**src/rtl/thread_dispatch_pkg.sv**
```systemverilog
// Shared constants and types for the issue stage and its EX-side consumers.
package thread_dispatch_pkg;

    localparam int NUM_THREADS = 4;
    localparam int NUM_ALUS    = 3;
    localparam int TID_W       = 3;
    localparam int PTR_W       = 2;   // log2(NUM_THREADS); NUM_THREADS is a power of two
    localparam int FLUSH_W     = 3;

    localparam logic [TID_W-1:0]   IDLE_TID        = 3'd4;
    localparam logic [TID_W-1:0]   NUM_THREADS_TID = 3'd4;
    localparam logic [FLUSH_W-1:0] FLUSH_CYCLES    = 3'd2;
    localparam logic [31:0]        NOP_INST        = 32'h0000_0013;

    typedef struct packed {
        logic [TID_W-1:0] tid;
        logic [31:0]      inst;
    } dispatch_slot_t;

    // A tid names a real hardware thread (as opposed to the idle marker or junk).
    function automatic logic tid_is_real(input logic [TID_W-1:0] tid);
        return (tid < NUM_THREADS_TID);
    endfunction

endpackage

```
**src/rtl/thread_dispatch_if.sv**
```systemverilog
// Bundle between decode/EX and the dispatcher; slave is the dispatcher side.
interface thread_dispatch_if;
    import thread_dispatch_pkg::*;

    logic [NUM_THREADS-1:0]             thread_valid_i;
    logic [NUM_THREADS-1:0][31:0]       thread_inst_i;
    logic [NUM_THREADS-1:0]             thread_stall_i;
    logic                               ex_ready_i;
    logic [NUM_ALUS-1:0]                jump_en_i;
    logic [NUM_ALUS-1:0][TID_W-1:0]     jump_tid_i;
    logic [NUM_ALUS-1:0][TID_W-1:0]     dispatch_threads_o;
    logic [NUM_ALUS-1:0][31:0]          dispatch_inst_o;
    logic [NUM_THREADS-1:0]             issue_ack_o;

    modport master (
        output thread_valid_i, thread_inst_i, thread_stall_i,
        output ex_ready_i, jump_en_i, jump_tid_i,
        input  dispatch_threads_o, dispatch_inst_o, issue_ack_o
    );

    modport slave (
        input  thread_valid_i, thread_inst_i, thread_stall_i,
        input  ex_ready_i, jump_en_i, jump_tid_i,
        output dispatch_threads_o, dispatch_inst_o, issue_ack_o
    );

endinterface

```
**src/rtl/thread_dispatch_rr_multi_pick.sv**
```systemverilog
// Combinational round-robin picker: fills slots in scan order starting at rr_ptr.
module rr_multi_pick
    import thread_dispatch_pkg::*;
(
    input  logic [NUM_THREADS-1:0]          elig_i,
    input  logic [PTR_W-1:0]                rr_ptr_i,
    output logic [NUM_ALUS-1:0][TID_W-1:0]  slot_tid_o,
    output logic [NUM_ALUS-1:0]             slot_valid_o,
    output logic [PTR_W-1:0]                rr_ptr_next_o
);

    logic [PTR_W-1:0] cand_s;
    logic [1:0]       cnt_s;

    // Walk one full wrap from rr_ptr; the pointer add wraps naturally at NUM_THREADS.
    always_comb begin
        slot_tid_o    = {NUM_ALUS{IDLE_TID}};
        slot_valid_o  = '0;
        rr_ptr_next_o = rr_ptr_i;
        cnt_s         = 2'd0;
        cand_s        = rr_ptr_i;
        for (int i = 0; i < NUM_THREADS; i++) begin
            cand_s = rr_ptr_i + PTR_W'(i);
            if (elig_i[cand_s] && (cnt_s < 2'(NUM_ALUS))) begin
                slot_tid_o[cnt_s]   = TID_W'(cand_s);
                slot_valid_o[cnt_s] = 1'b1;
                rr_ptr_next_o       = cand_s + PTR_W'(1);
                cnt_s               = cnt_s + 2'd1;
            end else begin
                // Ineligible thread or all slots taken: nothing to fill.
                cnt_s = cnt_s;
            end
        end
    end

endmodule

```
**src/rtl/thread_dispatch.sv**
```systemverilog
// Issue stage: picks up to NUM_ALUS ready threads per cycle and registers the bundle.
module thread_dispatch
    import thread_dispatch_pkg::*;
(
    input  logic                clk,
    input  logic                rst,
    thread_dispatch_if.slave    bus
);

    logic [NUM_THREADS-1:0][FLUSH_W-1:0] flush_q;
    logic [NUM_THREADS-1:0]              jump_hit_s;
    logic [NUM_THREADS-1:0]              elig_s;
    logic [NUM_ALUS-1:0][TID_W-1:0]      pick_tid_s;
    logic [NUM_ALUS-1:0]                 pick_valid_s;
    logic [PTR_W-1:0]                    rr_next_s;
    logic [PTR_W-1:0]                    rr_q;
    dispatch_slot_t [NUM_ALUS-1:0]       slot_d;
    dispatch_slot_t [NUM_ALUS-1:0]       slot_q;
    logic [NUM_THREADS-1:0]              ack_d;
    logic [NUM_THREADS-1:0]              ack_q;

    // A taken jump in any EX slot blocks its thread this very cycle; bogus tids are ignored.
    always_comb begin
        jump_hit_s = '0;
        for (int t = 0; t < NUM_THREADS; t++) begin
            for (int k = 0; k < NUM_ALUS; k++) begin
                jump_hit_s[t] = jump_hit_s[t]
                              | (bus.jump_en_i[k]
                                 & tid_is_real(bus.jump_tid_i[k])
                                 & (bus.jump_tid_i[k] == TID_W'(t)));
            end
        end
    end

    // Thread is issuable when it has work, no hazard, and no pending flush.
    always_comb begin
        elig_s = '0;
        for (int t = 0; t < NUM_THREADS; t++) begin
            elig_s[t] = bus.thread_valid_i[t] & ~bus.thread_stall_i[t]
                      & (flush_q[t] == 3'd0) & ~jump_hit_s[t];
        end
    end

    rr_multi_pick u_pick (
        .elig_i        (elig_s),
        .rr_ptr_i      (rr_q),
        .slot_tid_o    (pick_tid_s),
        .slot_valid_o  (pick_valid_s),
        .rr_ptr_next_o (rr_next_s)
    );

    // Build the candidate bundle and its per-thread acknowledge vector.
    always_comb begin
        slot_d = '0;
        ack_d  = '0;
        for (int s = 0; s < NUM_ALUS; s++) begin
            if (pick_valid_s[s]) begin
                slot_d[s].tid  = pick_tid_s[s];
                slot_d[s].inst = bus.thread_inst_i[pick_tid_s[s][PTR_W-1:0]];
            end else begin
                slot_d[s].tid  = IDLE_TID;
                slot_d[s].inst = NOP_INST;
            end
        end
        for (int t = 0; t < NUM_THREADS; t++) begin
            for (int s = 0; s < NUM_ALUS; s++) begin
                ack_d[t] = ack_d[t] | (pick_valid_s[s] & (pick_tid_s[s] == TID_W'(t)));
            end
        end
    end

    // Flush countdown runs every cycle, independent of EX back-pressure; a jump reloads it.
    always_ff @(posedge clk) begin
        if (rst) begin
            flush_q <= '0;
        end else begin
            for (int t = 0; t < NUM_THREADS; t++) begin
                if (jump_hit_s[t]) begin
                    flush_q[t] <= FLUSH_CYCLES;
                end else if (flush_q[t] != 3'd0) begin
                    flush_q[t] <= flush_q[t] - 3'd1;
                end else begin
                    flush_q[t] <= flush_q[t];
                end
            end
        end
    end

    // Commit a new bundle only when EX takes it; otherwise hold slots and drop acks.
    always_ff @(posedge clk) begin
        if (rst) begin
            for (int s = 0; s < NUM_ALUS; s++) begin
                slot_q[s].tid  <= IDLE_TID;
                slot_q[s].inst <= NOP_INST;
            end
            ack_q <= '0;
            rr_q  <= '0;
        end else if (bus.ex_ready_i) begin
            slot_q <= slot_d;
            ack_q  <= ack_d;
            rr_q   <= rr_next_s;
        end else begin
            slot_q <= slot_q;
            ack_q  <= '0;
            rr_q   <= rr_q;
        end
    end

    for (genvar s = 0; s < NUM_ALUS; s++) begin : g_out
        assign bus.dispatch_threads_o[s] = slot_q[s].tid;
        assign bus.dispatch_inst_o[s]    = slot_q[s].inst;
    end
    assign bus.issue_ack_o = ack_q;

endmodule

```
**src/flat_wrapper.sv**
```systemverilog
// flat-port wrapper written by rule: the top's interface ports become plain ports
module thread_dispatch_flat import thread_dispatch_pkg::*;
  (clk, rst, bus_thread_valid_i, bus_thread_inst_i, bus_thread_stall_i, bus_ex_ready_i, bus_jump_en_i, bus_jump_tid_i, bus_dispatch_threads_o, bus_dispatch_inst_o, bus_issue_ack_o);
  thread_dispatch_if bus_i ();
  input  logic clk;
  input  logic rst;
  input wire logic [$bits(bus_i.thread_valid_i)-1:0] bus_thread_valid_i;
  input wire logic [$bits(bus_i.thread_inst_i)-1:0] bus_thread_inst_i;
  input wire logic [$bits(bus_i.thread_stall_i)-1:0] bus_thread_stall_i;
  input wire logic [$bits(bus_i.ex_ready_i)-1:0] bus_ex_ready_i;
  input wire logic [$bits(bus_i.jump_en_i)-1:0] bus_jump_en_i;
  input wire logic [$bits(bus_i.jump_tid_i)-1:0] bus_jump_tid_i;
  output wire logic [$bits(bus_i.dispatch_threads_o)-1:0] bus_dispatch_threads_o;
  output wire logic [$bits(bus_i.dispatch_inst_o)-1:0] bus_dispatch_inst_o;
  output wire logic [$bits(bus_i.issue_ack_o)-1:0] bus_issue_ack_o;
  assign bus_i.thread_valid_i = bus_thread_valid_i;
  assign bus_i.thread_inst_i = bus_thread_inst_i;
  assign bus_i.thread_stall_i = bus_thread_stall_i;
  assign bus_i.ex_ready_i = bus_ex_ready_i;
  assign bus_i.jump_en_i = bus_jump_en_i;
  assign bus_i.jump_tid_i = bus_jump_tid_i;
  assign bus_dispatch_threads_o = bus_i.dispatch_threads_o;
  assign bus_dispatch_inst_o = bus_i.dispatch_inst_o;
  assign bus_issue_ack_o = bus_i.issue_ack_o;
  thread_dispatch u_core (.clk(clk), .rst(rst), .bus(bus_i));
endmodule
```
**config.mk**
```make
export PLATFORM = ihp-sg13g2
export DESIGN_NAME = thread_dispatch_flat
export DESIGN_NICKNAME = d
export VERILOG_FILES = /design/src/rtl/thread_dispatch_pkg.sv /design/src/rtl/thread_dispatch_if.sv /design/src/rtl/thread_dispatch_rr_multi_pick.sv /design/src/rtl/thread_dispatch.sv /design/src/flat_wrapper.sv
export SDC_FILE = /design/constraint.sdc
export NUM_CORES = 1
export LEC_CHECK = 0
export ABC_AREA = 1
export BUFFER_PORTS_ARGS = -buffer_cell sg13g2_buf_2
export CAP_MARGIN = 40
export CORE_MARGIN = 20
export CORE_UTILIZATION = 51
export CTS_CLUSTER_SIZE = 5
export DETAILED_ROUTE_END_ITERATION = 10
export PLACE_DENSITY = 0.78
export SLEW_MARGIN = 0
export SYNTH_ARGS = -nofsm -noshare
export SYNTH_HDL_FRONTEND = slang
export SYNTH_SLANG_ARGS = --single-unit
```
**constraint.sdc**
```tcl
create_clock -name clk -period 1.7 [get_ports clk]
set_input_delay 0.085 -clock clk [delete_from_list [all_inputs] [get_ports clk]]
set_output_delay 0.085 -clock clk [all_outputs]
set_load 0.02 [all_outputs]
```
; ---- After elaboration in Yosys (flattened, before gate mapping)
; Cells that the tools add are included.
[classes]
bitwise = 67
n_lt_le_gt_ge = 19
muxes = 55
reduce_logical = 31
add_sub_neg = 12
n_eq_ne = 18
[op_table]
columns = cell, n
row1 = 32-bit binary-select mux with 2-bit select, 3
row2 = 35-bit 2-to-1 mux, 3
row3 = 32-bit 2-to-1 mux, 3
row4 = 1-bit AND, 39
row5 = 3-bit by 2-bit == test with 1-bit output (second input constant), 12
row6 = 3-bit logical NOT, 10
row7 = 2-bit by 3-bit less-than comparator with 1-bit output (second input constant), 10
row8 = 2-bit 2-to-1 mux, 14
row9 = 9-bit bitwise mux, 3
row10 = 9-bit 2-to-1 mux, 3
row11 = 3-bit 2-to-1 mux, 7
row12 = 3-bit demux with 2-bit select, 3
row13 = 3-bit by 1-bit == test with 1-bit output (second input constant), 6
row14 = 1-bit OR, 16
row15 = 2-bit by 1-bit adder with 2-bit output (second input constant), 6
row16 = 3-bit nonzero test, 4
row17 = 3-bit by 1-bit subtractor with 3-bit output (second input constant), 4
row18 = 2-bit OR reduction, 5
row19 = 3-bit less-than comparator (second input constant), 3
row20 = 1-bit 2-to-1 mux, 9
row21 = 1-bit inverter, 9
row22 = 1-bit binary-select mux with 2-bit select, 4
row23 = 2-bit nonzero test, 4
row24 = 1-bit demux with 2-bit select, 3
row25 = 8 further kinds, 19
[word_totals]
reg_bits = 123
elab_cells = 218
in_bits = 151

; ---- Longest topological paths before layout
; Gate-level depths: netlist of the first run.
[logic_depth]
ltp_word = 26
depth_mapped = 22
depth_no_buf = 20

; ---- Cells and area by module
; Synthesis of the first run repeated with hierarchy kept, for this count alone.
[hier_totals]
hier_cells = 1515
area_unflattened_um2 = 19059.6
[modules_own_cells]
columns = module, seq_area_each_um2, area_each_um2, instances, cells_per_inst
row1 = thread_dispatch, 6025.6, 18250.4, 1, 1423
row2 = rr_multi_pick, 0.0, 809.2, 1, 92

; ---- Worst setup path before layout of the first run
; Ideal clock, no wire load.
[synth_path]
path_type = register to register
start = register u_core.flush_q[0] (netlist bit)
end = register u_core.slot_q (netlist bit u_core.bus.dispatch_inst_o[46])
n_path_buf = 3
setup_ns = 0.122
arrival_ns = 1.721
slack_ns = -0.143
path_stages_with_launch = 21
cell_sequence = dfrbpq_1 > nor2_2 > nand2_2 > nor3_2 > nand4_1 > nand2_2 > inv_1 > o21ai_1 > buf_8 > nand3_1 > nand2_2 > nand3_1 > buf_4 > nor2_2 > buf_8 > nand2_2 > nand2_1 > nor2_1 > nor2_2 > nor2b_1 > nor2_2
[synth_via]
elab_chain_cells = 21
word_cells_on_any_way = 58
[synth_rtl]
columns = item, line
row1 = from (decl), thread_dispatch.sv:10  ; logic [NUM_THREADS-1:0][FLUSH_W-1:0] flush_q;
row2 = "from (signal, indexed assignment)", thread_dispatch.sv:81  ; flush_q[t] <= flush_q[t] - 3'd1;
row3 = "from (signal, indexed assignment)", thread_dispatch.sv:83  ; flush_q[t] <= flush_q[t];
row4 = 3-bit logical NOT *, thread_dispatch.sv:40  ; & (flush_q[t] == 3'd0) & ~jump_hit_s[t];
row5 = 1-bit AND * (2 in series), thread_dispatch.sv:40
row6 = 1-bit binary-select mux with 2-bit select, thread_dispatch_rr_multi_pick.sv:24  ; if (elig_i[cand_s] && (cnt_s < 2'(NUM_ALUS))) begin
row7 = 1-bit 2-to-1 mux (not written as such), thread_dispatch_rr_multi_pick.sv:24
row8 = 1-bit 2-to-1 mux, thread_dispatch_rr_multi_pick.sv:24
row9 = 2-bit less-than comparator, thread_dispatch_rr_multi_pick.sv:24
row10 = 1-bit logical AND, thread_dispatch_rr_multi_pick.sv:24
row11 = 2-bit 2-to-1 mux, thread_dispatch_rr_multi_pick.sv:24
row12 = (+4 left out), -
row13 = 1-bit logical AND (not written as such), "thread_dispatch_rr_multi_pick.sv:25, thread_dispatch_rr_multi_pick.sv:26"
row14 = 3-bit 2-to-1 mux (not written as such), thread_dispatch_rr_multi_pick.sv:25  ; slot_tid_o[cnt_s] = TID_W'(cand_s);
row15 = 3-bit demux with 2-bit select, thread_dispatch_rr_multi_pick.sv:25
row16 = 9-bit bitwise mux, thread_dispatch_rr_multi_pick.sv:25
row17 = 9-bit 2-to-1 mux, thread_dispatch_rr_multi_pick.sv:24
row18 = 32-bit binary-select mux with 2-bit select, thread_dispatch.sv:59  ; slot_d[s].inst = bus.thread_inst_i[pick_tid_s[s][PTR_W-1:0]];
row19 = 32-bit 2-to-1 mux (not written as such), thread_dispatch.sv:59
row20 = 35-bit 2-to-1 mux *, thread_dispatch.sv:57  ; if (pick_valid_s[s]) begin
row21 = to (signal assigned), thread_dispatch.sv:99  ; slot_q <= slot_d;
row22 = to (signal assigned), thread_dispatch.sv:103  ; slot_q <= slot_q;
row23 = to (decl), thread_dispatch.sv:18  ; dispatch_slot_t [NUM_ALUS-1:0] slot_q;
; Mark *: on every way between the ends. The rest lies on a longest branch, timed or not. The select of a mux whose other input is x is not followed.
; A chain may end at the register's enable or synchronous reset.

; ---- Worst setup path after layout of the first run
[layout_path]
start = register u_core.flush_q[1] (netlist bit)
end = register u_core.slot_q (netlist bit u_core.bus.dispatch_inst_o[5])
; Same word-level chain as after synthesis.

==> results of run 1 <==
## flip-flops by register name, summed over array words and instances (netlist names)
register and cells:
u_core.bus.dispatch_inst_o 96, u_core.flush_q 12, u_core.bus.dispatch_threads_o 9, u_core.bus.issue_ack_o 4
u_core.rr_q 2
## placed cells by master (no fill, tap or decap), drive strengths merged
master / Yosys / routed
a21oi: 65 / 65
nand4: 11 / 11
nor2b: 128 / 128
nor2: 165 / 165
buf: 99 / 639
inv: 93 / 98
dfrbpq: 123 / 123
xnor2: 2 / 2
o21ai: 100 / 100
dlygate4sd3: 0 / 11
nor3: 20 / 20
nand2: 403 / 403
a221oi: 1 / 1
and2: 3 / 3
nand3: 217 / 217
a22oi: 5 / 5
nand2b: 7 / 7
tiehi: 1 / 123
## metrics by stage
stage / utilization / setup slack, ps
after floorplan: - / -118.1
after global placement: 0.7067 / -288.1
after detailed placement: 0.7067 / -411.4
after CTS: 0.7829 / -363.2
after global routing: 0.8131 / -626.9
final: 0.8131 / -499.3
## worst max-delay path, delay by kind of cell, from the launching register on
family,cells,cell delay (ps)
and+or+nand+nor,8,740
buffers and inverters,7,610
AOI/OAI and AO/OA,5,540
DFF,1,180
## what timing repair did
action / 4_1_cts / 5_1_grt
endpoints found under the hold margin: 3 / 9
hold buffers: 2 / 9
resized for setup: 103 / 131
setup buffers: 23 / 45
endpoints found under the setup margin: 105 / 109
pin swaps: 60 / 81
## logic make-up after synthesis
| kind of cell | Yosys count |
|---|---|
| simple gates | 954 |
| buf+inv | 192 |
| compound gates | 171 |
| flops | 123 |
| xor+xnor | 2 |
| other cells | 1 |
## final cells by class
cell class	instances	area (µm²)	share of cell area
timing repair buffer	601	7207	0.2728
clock buffer	49	1504	0.05694
clock inverter	5	27.22	0.001030
sequential	123	6029	0.2282
multi-input combinational	1127	10210	0.3865
tie	123	892.7	0.03379
inverter	93	546.1	0.02067
## metal layers
| layer | up-vias | part of all wire | track usage | wire length [µm] |
|---|---|---|---|---|
| Metal1 | 5964 | - | - | - |
| Metal2 | 5602 | 0.49 | 0.3635 | 27850 |
| Metal3 | 821 | 0.43 | 0.2191 | 24200 |
| Metal4 | 21 | 0.083 | 0.003744 | 4738 |
| Metal5 | - | 0.0015 | 0 | 88 |
## worst min path at each step
stage	slack [ps]	cells after the start	to	from
2_1_floorplan	260	1	u_core.flush_q[0]	u_core.flush_q[0]
3_3_place_gp	290	2	u_core.bus.dispatch_inst_o[3]	rst
3_5_place_dp	300	2	u_core.bus.dispatch_inst_o[15]	u_core.bus.dispatch_inst_o[15]
4_1_cts	0.03	5	u_core.bus.dispatch_inst_o[68]	bus_thread_inst_i[36]
5_1_grt	1	5	u_core.bus.dispatch_inst_o[12]	bus_thread_inst_i[12]
6_report	40	5	u_core.bus.dispatch_inst_o[4]	bus_thread_inst_i[100]
## where the power goes
part	total, mW	internal [mW]	switching, mW
registers	5.04	4.81	0.233
logic	16.6	8.27	8.28
clock network	3.98	2.80	1.19
==> reports/qor.txt, run 1 <==
worst vdd ir -> 43.87 mV
#FFs+latches synth -> 123
Setup Crit Path Kind -> reg -> reg
path type of the worst min-delay path -> in -> reg
core outline area -> 32490 µm²
unrepaired setup endpoints after global routing -> yes
post-synthesis cell type with the largest combined area -> sg13g2_dfrbpq_1
Remaining Overflow, GRT -> 0
top-count cell post-synth -> sg13g2_nand2_1
count of placed standard cells in the final layout, fillers left out -> 2121
area added between synthesis and finish -> 53.99%
clock buffer count from CTS -> 49
cell count after synthesis -> 1443
1st-iter DRT viols -> 1052
total via count after detailed routing -> 12410
source of the worst register-to-register timing path -> u_core.flush_q[1]
pin count of the biggest net entering global routing -> 17
via count of the first global-routing pass -> 11640
complex-gate fraction of the synthesized area -> 0.09158
Pins Over Slew Limit -> 0
global-route wire length before repair -> 83170 µm
area share of the leading cell type in the synthesized netlist -> 0.3512
relative max-transition margin -> 0.9041
number of antenna violations at the first check in global routing -> 0
min setup slack post-route -> -499.3 ps
Pwr per Cell Area -> 968.3 nW/µm²
main combinational cell family by area after synthesis -> simple AND/OR/NAND/NOR gates
share of synthesized cell area in and, or, nand and nor gates -> 0.4640
gr usage total -> 0.1425
DP HPWL -> 42850 µm
sequential area share after synthesis -> 0.3512
total negative slack -> -35670 ps
horizontal extent of the die -> 223.4 µm
commonest register cell after synthesis -> sg13g2_dfrbpq_1
post-synthesis cell area -> 17160 µm²
Setup Skew -> 19.20 ps
vias per cell -> 5.850
CTS HTree Levels -> 5
Final #Nets -> 2269
required time reported for the critical path endpoint -> 1950 ps
TritonCTS clock tree -> done
xor and xnor area share after synthesis -> 0.001692
total DRC errors in the routed layout -> 0
I/O pin cnt -> 260
global placer's final weighted congestion -> 0.6014
time the worst path needs with I/O delays and setup -> 2199 ps
CTS sink cnt -> 123
top cell types by occurrence after synthesis -> 370 x sg13g2_nand2_1, 217 x sg13g2_nand3_1, 126 x sg13g2_nor2b_1
worst setup path start -> u_core.flush_q[1]
outcome -> complete, but fails checks
starting density of the core -> 0.5280
data arrival time at the worst-slack endpoint -> 2450 ps
Synth cell types -> 27
max-capacitance violation count -> 0
upper clock frequency limit -> 454.7 MHz
Fill cells -> 1298
number of detailed-routing iterations run before antenna repair -> 5
design area -> 26420 µm²
final count of negative-setup-slack endpoints -> 103
Worst Hold Margin -> 43.89 ps
post-placement cell area -> 22960 µm²
number of input and output port buffers inserted -> 259
reg2reg end -> u_core.bus.dispatch_inst_o[5]
violations in the final reports -> fanout limit, setup timing
Critical Path Max Stage Delay -> 190 ps
number of instances in the placed design -> 1998
max-fanout violation count -> 1
kind of start point of the critical path -> flip-flop
worst setup path endpoint -> u_core.bus.dispatch_inst_o[5]
mean cell area of the mapped netlist -> 11.89 µm²
Crit. End Element -> flip-flop
Register-to-Register Path Depth -> 20
clock insertion delay at the later pin of the skew report -> 380 ps
final hold violation count -> 0
share of the clock period used by the worst path -> 1.294
row count -> 47
count of antenna-violating nets left after detailed routing -> 0
Power Total -> 25.58 mW
fraction of layout instances using a drive strength above 1 -> 0.3503
ranking of synthesized cells by area -> sg13g2_dfrbpq_1 35%, sg13g2_nand2_1 16%, sg13g2_nand3_1 11%
Warnings, synthesis -> 1
chip height -> 223.4 µm
cells along the critical path -> nor2_2 > nand2_2 > nor3_2 > nand4_1 > nand2_2 > inv_2 > o21ai_1 > buf_4 > buf_1 > o21ai_1 > nand2b_1 > nand2_2 > buf_2 > nand2_2 > buf_2 > buf_8 > buf_8 > o21ai_1 > o21ai_1 > a21oi_1
TAP cells -> 0
clock-pin slew of the registers on the worst-case setup and hold paths -> 30 ps
total routed wirelength -> 56880 µm
mux share of post-synthesis cell area -> 0
ant diodes -> 0
actual transition at the worst max-transition pin -> 240.4 ps
r2r setup slk -> -500 ps
per-cell routed wire length -> 26.82 µm
buffer type at the clock tree root -> sg13g2_buf_8
maximum fanout encountered on the critical timing path -> 7
die outline area -> 49910 µm²
Leak Pwr -> 644.2 nW
cell with the largest stage delay on the worst path -> sg13g2_o21ai_1
maximum buffer depth of the clock tree -> 3
Note: power is estimated with default switching activity, not from simulation.
==> run 2, diff against run 1 <==
MAX_ROUTING_LAYER = Metal4   (was default)
RECOVER_POWER = 50   (was default)
==> run 2 against run 1 <==
  * The run still ends with fanout limit, setup timing unresolved
  * Via count down 1.3%
  * Combinational power up 4%
  * Maximum frequency up 2.8%
  * Design area up 0.15%
  * Clock power about the same
  * Largest cell class unchanged
==> reports/qor.txt, run 2 (synthesis results as in run 1) <==
upper clock frequency limit -> 467.6 MHz (+2.8%)
maximum fanout encountered on the critical timing path -> 8 (+1)
CTS HTree Levels -> 5 (unchanged)
Detail Route Metal4 WL -> 4521 µm (-4.6%)
Setup Skew -> 16.71 ps (-2.487 ps)
actual transition at the worst max-transition pin -> 231.7 ps (-8.738 ps)
max-fanout violation count -> 1 (unchanged)
total routed wirelength -> 56930 µm (about the same)
TritonCTS clock tree -> done
final hold violation count -> 0 (unchanged)
number of input and output port buffers inserted -> 259 (unchanged)
clock buffer count from CTS -> 49 (unchanged)
Crit. End Element -> flip-flop
time the worst path needs with I/O delays and setup -> 2139 ps (-60.47 ps)
Pins Over Slew Limit -> 0 (unchanged)
1st-iter DRT viols -> 1051 (-0.095%)
Leak Pwr -> 635.5 nW (-1.4%)
detailed-routed wire length on Metal3 -> 24370 µm (+0.68%)
total DRC errors in the routed layout -> 0 (unchanged)
Metal2 routed wirelength after detailed routing -> 28040 µm (+0.68%)
share of the clock period used by the worst path -> 1.258 (-0.03557)
I/O pin cnt -> 260 (unchanged)
max-capacitance violation count -> 0 (unchanged)
chip height -> 223.4 µm (unchanged)
kind of start point of the critical path -> flip-flop
starting density of the core -> 0.5280 (unchanged)
top layer in use -> Metal4
most common cell after layout, fill and taps aside -> sg13g2_nand2_1
Pwr per Cell Area -> 993.3 nW/µm² (+2.6%)
global placer's final weighted congestion -> 0.7544 (+25%)
number of antenna violations at the first check in global routing -> 0 (unchanged)
path type of the worst min-delay path -> in -> reg
fraction of layout instances using a drive strength above 1 -> 0.3228 (-0.02750)
TAP cells -> 0 (unchanged)
relative max-transition margin -> 0.9076 (+0.003485)
most frequent cells in the layout -> 282 x sg13g2_nand2_1, 239 x sg13g2_buf_2, 230 x sg13g2_buf_1
number of instances in the placed design -> 1998 (unchanged)
max reg flops -> 96 (unchanged)
unrepaired setup endpoints after global routing -> yes
die outline area -> 49910 µm² (unchanged)
outcome -> complete, but fails checks
via count of the first global-routing pass -> 11740 (+0.88%)
DP HPWL -> 42850 µm (unchanged)
global-route wire length before repair -> 83410 µm (+0.29%)
min setup slack post-route -> -438.8 ps (+60.47 ps)
worst setup path start -> u_core.flush_q[1]
maximum buffer depth of the clock tree -> 3 (unchanged)
source of the worst register-to-register timing path -> u_core.flush_q[1]
row count -> 47 (unchanged)
count of placed standard cells in the final layout, fillers left out -> 2122 (+0.047%)
post-route core utilization -> 0.8143 (+0.001228)
final count of negative-setup-slack endpoints -> 104 (+0.97%)
CTS sink cnt -> 123 (unchanged)
number of detailed-routing iterations run before antenna repair -> 5 (unchanged)
data arrival time at the worst-slack endpoint -> 2400 ps (-50 ps)
area added between synthesis and finish -> 54.23%
horizontal extent of the die -> 223.4 µm (unchanged)
worst vdd ir -> 44.52 mV (+1.5%)
clock-pin slew of the registers on the worst-case setup and hold paths -> 30 ps (about the same)
violations in the final reports -> fanout limit, setup timing
buffer type at the clock tree root -> sg13g2_buf_8
vias per cell -> 5.772 (-1.3%)
startpoint of the tightest hold check path -> bus_thread_inst_i[31]
pin count of the biggest net entering global routing -> 17 (unchanged)
Setup Crit Path Kind -> reg -> reg
Remaining Overflow, GRT -> 0 (unchanged)
core outline area -> 32490 µm² (unchanged)
count of antenna-violating nets left after detailed routing -> 0 (unchanged)
dpl ws -> -411.4 ps (unchanged)
required time reported for the critical path endpoint -> 1960 ps (about the same)
clock insertion delay at the later pin of the skew report -> 380 ps (about the same)
total via count after detailed routing -> 12250 (-1.3%)
Final #Nets -> 2270 (+0.044%)
gr usage total -> 0.1976 (+0.05507)
per-cell routed wire length -> 26.83 µm (about the same)
ant diodes -> 0 (unchanged)
## run 2: cell count changes in the layout (fill, tap and decap cells not counted), moves of 3 or more
cell                  before  now
sg13g2_dlygate4sd3_1      11    8
sg13g2_nor2b_2            13   16
sg13g2_buf_1             167  230
sg13g2_nor2b_1           115  112
sg13g2_buf_2             305  239
sg13g2_buf_8             119  126
## run 2: layout make-up
| class | instances | area (µm²) |
|---|---|---|
| clock buffers | 49 | 1504 |
| repair buffers | 602 | 7243 |
| clock inverters | 5 | 27.22 |
| fillers | 1331 | 6033 |
| multi-input cells | 1127 | 10220 |
| flip-flops and latches | 123 | 6029 |
| tie cells | 123 | 892.7 |
| inverters | 93 | 540.7 |
## run 2: power by group
group	internal, mW	total, mW	switching [mW]
Combinational	8.80	17.3	8.47
Clock	2.80	3.97	1.18
Sequential	4.81	5.04	0.226
Total	16.4	26.3	9.87
## run 2: critical path, stage by stage, from the launching register on
cell and delay [ps]:
sg13g2_dfrbpq_2 180, sg13g2_nor2_2 70, sg13g2_nand2_2 60, sg13g2_nor3_2 100, sg13g2_buf_2 110, sg13g2_nand3_1 100
sg13g2_nand2_2 60, sg13g2_nand3_1 110, sg13g2_nand2_2 90, sg13g2_nand3_1 180, sg13g2_nand2_2 90, sg13g2_nand3_1 150
sg13g2_buf_8 120, sg13g2_nor2_2 100, sg13g2_buf_8 110, sg13g2_buf_16 70, sg13g2_buf_1 80, sg13g2_nand2_2 50
sg13g2_nand2_2 40, sg13g2_nor2_2 40, sg13g2_nor2_2 50, sg13g2_nor2b_2 40, sg13g2_nor2_2 40
## run 2: per-layer routing
metal,GRT usage,vias to the layer above
Metal3,0.2190,772
Metal5,-,-
Metal1,-,5967
Metal4,0.006008,0
Metal2,0.3616,5510
## run 2: through the flow
stage	total power [mW]	TNS, ps	cell area, µm²	hold WS [ps]
2_1_floorplan	12.46	-5893	18360	257.5
3_3_place_gp	17.80	-21980	22960	289.7
3_5_place_dp	18.12	-30100	22960	296.7
4_1_cts	24.03	-30300	25440	0.02912
5_1_grt	27.49	-52420	26460	5.416
6_report	26.28	-35700	26460	45.72
## run 2: final timing paths
kind	end	slack, ps	cells past startpoint
setup / recovery	u_core.bus.dispatch_inst_o[37]	-440	22
setup reg to reg	u_core.bus.dispatch_inst_o[37]	-440	22
hold reg to reg	u_core.bus.dispatch_inst_o[16]	300	2
hold / removal	u_core.bus.dispatch_inst_o[31]	50	5
## run 2: timing repair
item,in CTS,in global routing
pin swaps,60,89
setup buffers,23,50
hold endpoints to repair,3,7
resized for setup,103,139
hold buffers,2,6
setup endpoints to repair,105,109
==> run 3, diff against run 2 <==
CORE_ASPECT_RATIO = 1.4   (was default)
==> run 3 against run 2 <==
  * The run still ends with fanout limit, setup timing unresolved
  * Combinational power shrank 5%
  * Die area rose by 0.42%
  * Wire length increased by 2.7%
  * Global-route usage rose by 0.29 points
  * Clock skew down 1.5 ps
  * Sequential share of layout area decreased by 0.088 points
  * Via count is 3.4% higher
  * Largest cell class unchanged
==> reports/qor.txt, run 3 (synthesis results as in run 1) <==
design area -> 26570 µm² (+0.42%)
hold path cells -> 5 (unchanged)
pin count of the biggest net entering global routing -> 17 (unchanged)
row count -> 56 (+19%)
detailed-routed wire length on Metal3 -> 23630 µm (-3.0%)
max reg flops -> 96 (unchanged)
TAP cells -> 0 (unchanged)
number of instances in the placed design -> 2012 (+0.70%)
Power Total -> 25.50 mW (-3.0%)
Metal2 routed wirelength after detailed routing -> 28430 µm (+1.4%)
violations in the final reports -> fanout limit, setup timing
clock insertion delay at the later pin of the skew report -> 380 ps (about the same)
CTS HTree Levels -> 5 (unchanged)
share of the clock period used by the worst path -> 1.260 (+0.002146)
die outline area -> 50120 µm² (+0.42%)
DP HPWL -> 42180 µm (-1.6%)
gr usage total -> 0.2005 (+0.002907)
number of detailed-routing iterations run before antenna repair -> 5 (unchanged)
per-cell routed wire length -> 27.30 µm (+1.8%)
most congested layer reported by global routing -> Metal2
max-capacitance violation count -> 0 (unchanged)
Pins Over Slew Limit -> 0 (unchanged)
total via count after detailed routing -> 12660 (+3.4%)
total DRC errors in the routed layout -> 0 (unchanged)
final count of negative-setup-slack endpoints -> 108 (+3.8%)
post-route core utilization -> 0.8121 (-0.002262)
actual transition at the worst max-transition pin -> 246.3 ps (+14.58 ps)
r2r setup slk -> -440 ps (about the same)
Detail Route Metal4 WL -> 6420 µm (+42%)
buffer type at the clock tree root -> sg13g2_buf_8
number of antenna violations at the first check in global routing -> 0 (unchanged)
Leak Pwr -> 649.4 nW (+2.2%)
required time reported for the critical path endpoint -> 1960 ps (about the same)
data arrival time at the worst-slack endpoint -> 2400 ps (about the same)
maximum fanout encountered on the critical timing path -> 7 (-1)
unrepaired setup endpoints after global routing -> yes
core outline area -> 32720 µm² (+0.70%)
kind of start point of the critical path -> flip-flop
count of placed standard cells in the final layout, fillers left out -> 2142 (+0.94%)
Final #Nets -> 2289 (+0.84%)
total negative slack -> -38790 ps (-3093 ps)
reg2reg end -> u_core.bus.dispatch_inst_o[51]
via count of the first global-routing pass -> 11740 (-0.017%)
vias per cell -> 5.910 (+2.4%)
Pwr per Cell Area -> 959.7 nW/µm² (-3.4%)
dpl ws -> -447.8 ps (-36.44 ps)
clock-pin slew of the registers on the worst-case setup and hold paths -> 30 ps (about the same)
worst setup path start -> u_core.flush_q[9]
chip height -> 257.0 µm (+15%)
global-route wire length before repair -> 82860 µm (-0.67%)
ant diodes -> 0 (unchanged)
source of the worst register-to-register timing path -> u_core.flush_q[9]
worst setup path endpoint -> u_core.bus.dispatch_inst_o[51]
time the worst path needs with I/O delays and setup -> 2142 ps (+3.649 ps)
area added between synthesis and finish -> 54.87%
upper clock frequency limit -> 466.8 MHz (-0.17%)
Setup Crit Path Kind -> reg -> reg
fraction of layout instances using a drive strength above 1 -> 0.3343 (+0.01146)
most frequent cells in the layout -> 267 x sg13g2_nand2_1, 257 x sg13g2_buf_2, 242 x sg13g2_buf_1
relative max-transition margin -> 0.9018 (-0.005815)
path type of the worst min-delay path -> in -> reg
clock buffer count from CTS -> 49 (unchanged)
min setup slack post-route -> -442.4 ps (-3.649 ps)
Metal4 track demand over resource -> 0.01557 (+0.009561)
final hold violation count -> 0 (unchanged)
global routing Metal2 resource utilization -> 0.3754 (+0.01381)
max-fanout violation count -> 1 (unchanged)
I/O pin cnt -> 260 (unchanged)
1st-iter DRT viols -> 1247 (+19%)
worst vdd ir -> 30.98 mV (-30%)
total routed wirelength -> 58480 µm (+2.7%)
TritonCTS clock tree -> done
Worst Hold Margin -> 52.46 ps (+6.738 ps)
Remaining Overflow, GRT -> 0 (unchanged)
count of antenna-violating nets left after detailed routing -> 0 (unchanged)
global placer's final weighted congestion -> 0.7466 (-1.0%)
Crit. End Element -> flip-flop
post-placement cell area -> 22700 µm² (-1.1%)
number of input and output port buffers inserted -> 259 (unchanged)
Register-to-Register Path Depth -> 22 (unchanged)
starting density of the core -> 0.5243 (-0.003660)
Setup Skew -> 15.25 ps (-1.460 ps)
CTS sink cnt -> 123 (unchanged)
most common cell after layout, fill and taps aside -> sg13g2_nand2_1
outcome -> complete, but fails checks
Global Route Metal3 Usage -> 0.2081 (-0.01091)
maximum buffer depth of the clock tree -> 3 (unchanged)
horizontal extent of the die -> 195.0 µm (-13%)
[run 3: worst min-delay path by stage]
stage,to,startpoint
floorplan,u_core.flush_q[0],u_core.flush_q[0]
global placement,u_core.bus.dispatch_inst_o[24],u_core.bus.dispatch_inst_o[24]
detailed placement,u_core.bus.dispatch_inst_o[31],u_core.bus.dispatch_inst_o[31]
CTS,u_core.bus.dispatch_inst_o[36],bus_thread_inst_i[68]
global route,u_core.bus.dispatch_inst_o[4],bus_thread_inst_i[36]
finish,u_core.bus.dispatch_inst_o[0],bus_thread_inst_i[96]
[run 3: cell type report]
class	instances	area [µm²]
inverters	93	549.8
multi-input cells	1127	10300
repair buffers	621	7258
clock buffers	50	1511
clock inverters	5	27.22
fillers	1304	6149
flip-flops and latches	123	6031
tie cells	123	892.7
[run 3: layer usage]
layer | vias to the layer above | share of wire
Metal2 | 5723 | 0.49
Metal4 | 0 | 0.11
Metal3 | 932 | 0.40
Metal5 | - | 0
Metal1 | 6005 | -
[run 3: power breakdown]
group	switching (mW)	internal [mW]	total, mW
registers	0.221	4.81	5.03
logic	8.39	8.06	16.5
clock network	1.21	2.80	4.01
[run 3: timing repair]
item	CTS	global route
setup buffers	41	32
hold endpoints to repair	7	3
pin swaps	67	76
gates cloned	0	0
gates resized for setup	146	160
endpoints found under the setup margin	105	109
hold buffers	6	4
[run 3: critical path: stages (launching register included)]
cell             delay, ps
sg13g2_dfrbpq_2        190
sg13g2_nor2_2           80
sg13g2_nand2_2          60
sg13g2_nor2_2           80
sg13g2_buf_1            80
sg13g2_buf_1            60
sg13g2_nand4_1         100
sg13g2_nand3_1         100
sg13g2_nand2_2         120
sg13g2_nand2_2         100
sg13g2_nand3_1         140
sg13g2_nand2_2          60
sg13g2_nand3_1         150
sg13g2_buf_8           130
sg13g2_buf_8            80
sg13g2_buf_16           70
sg13g2_buf_2            70
sg13g2_nand3_1          50
sg13g2_nand2_2          60
sg13g2_nor2_2           90
sg13g2_nor2_2           50
sg13g2_nor2b_1          80
sg13g2_nor2_2           40
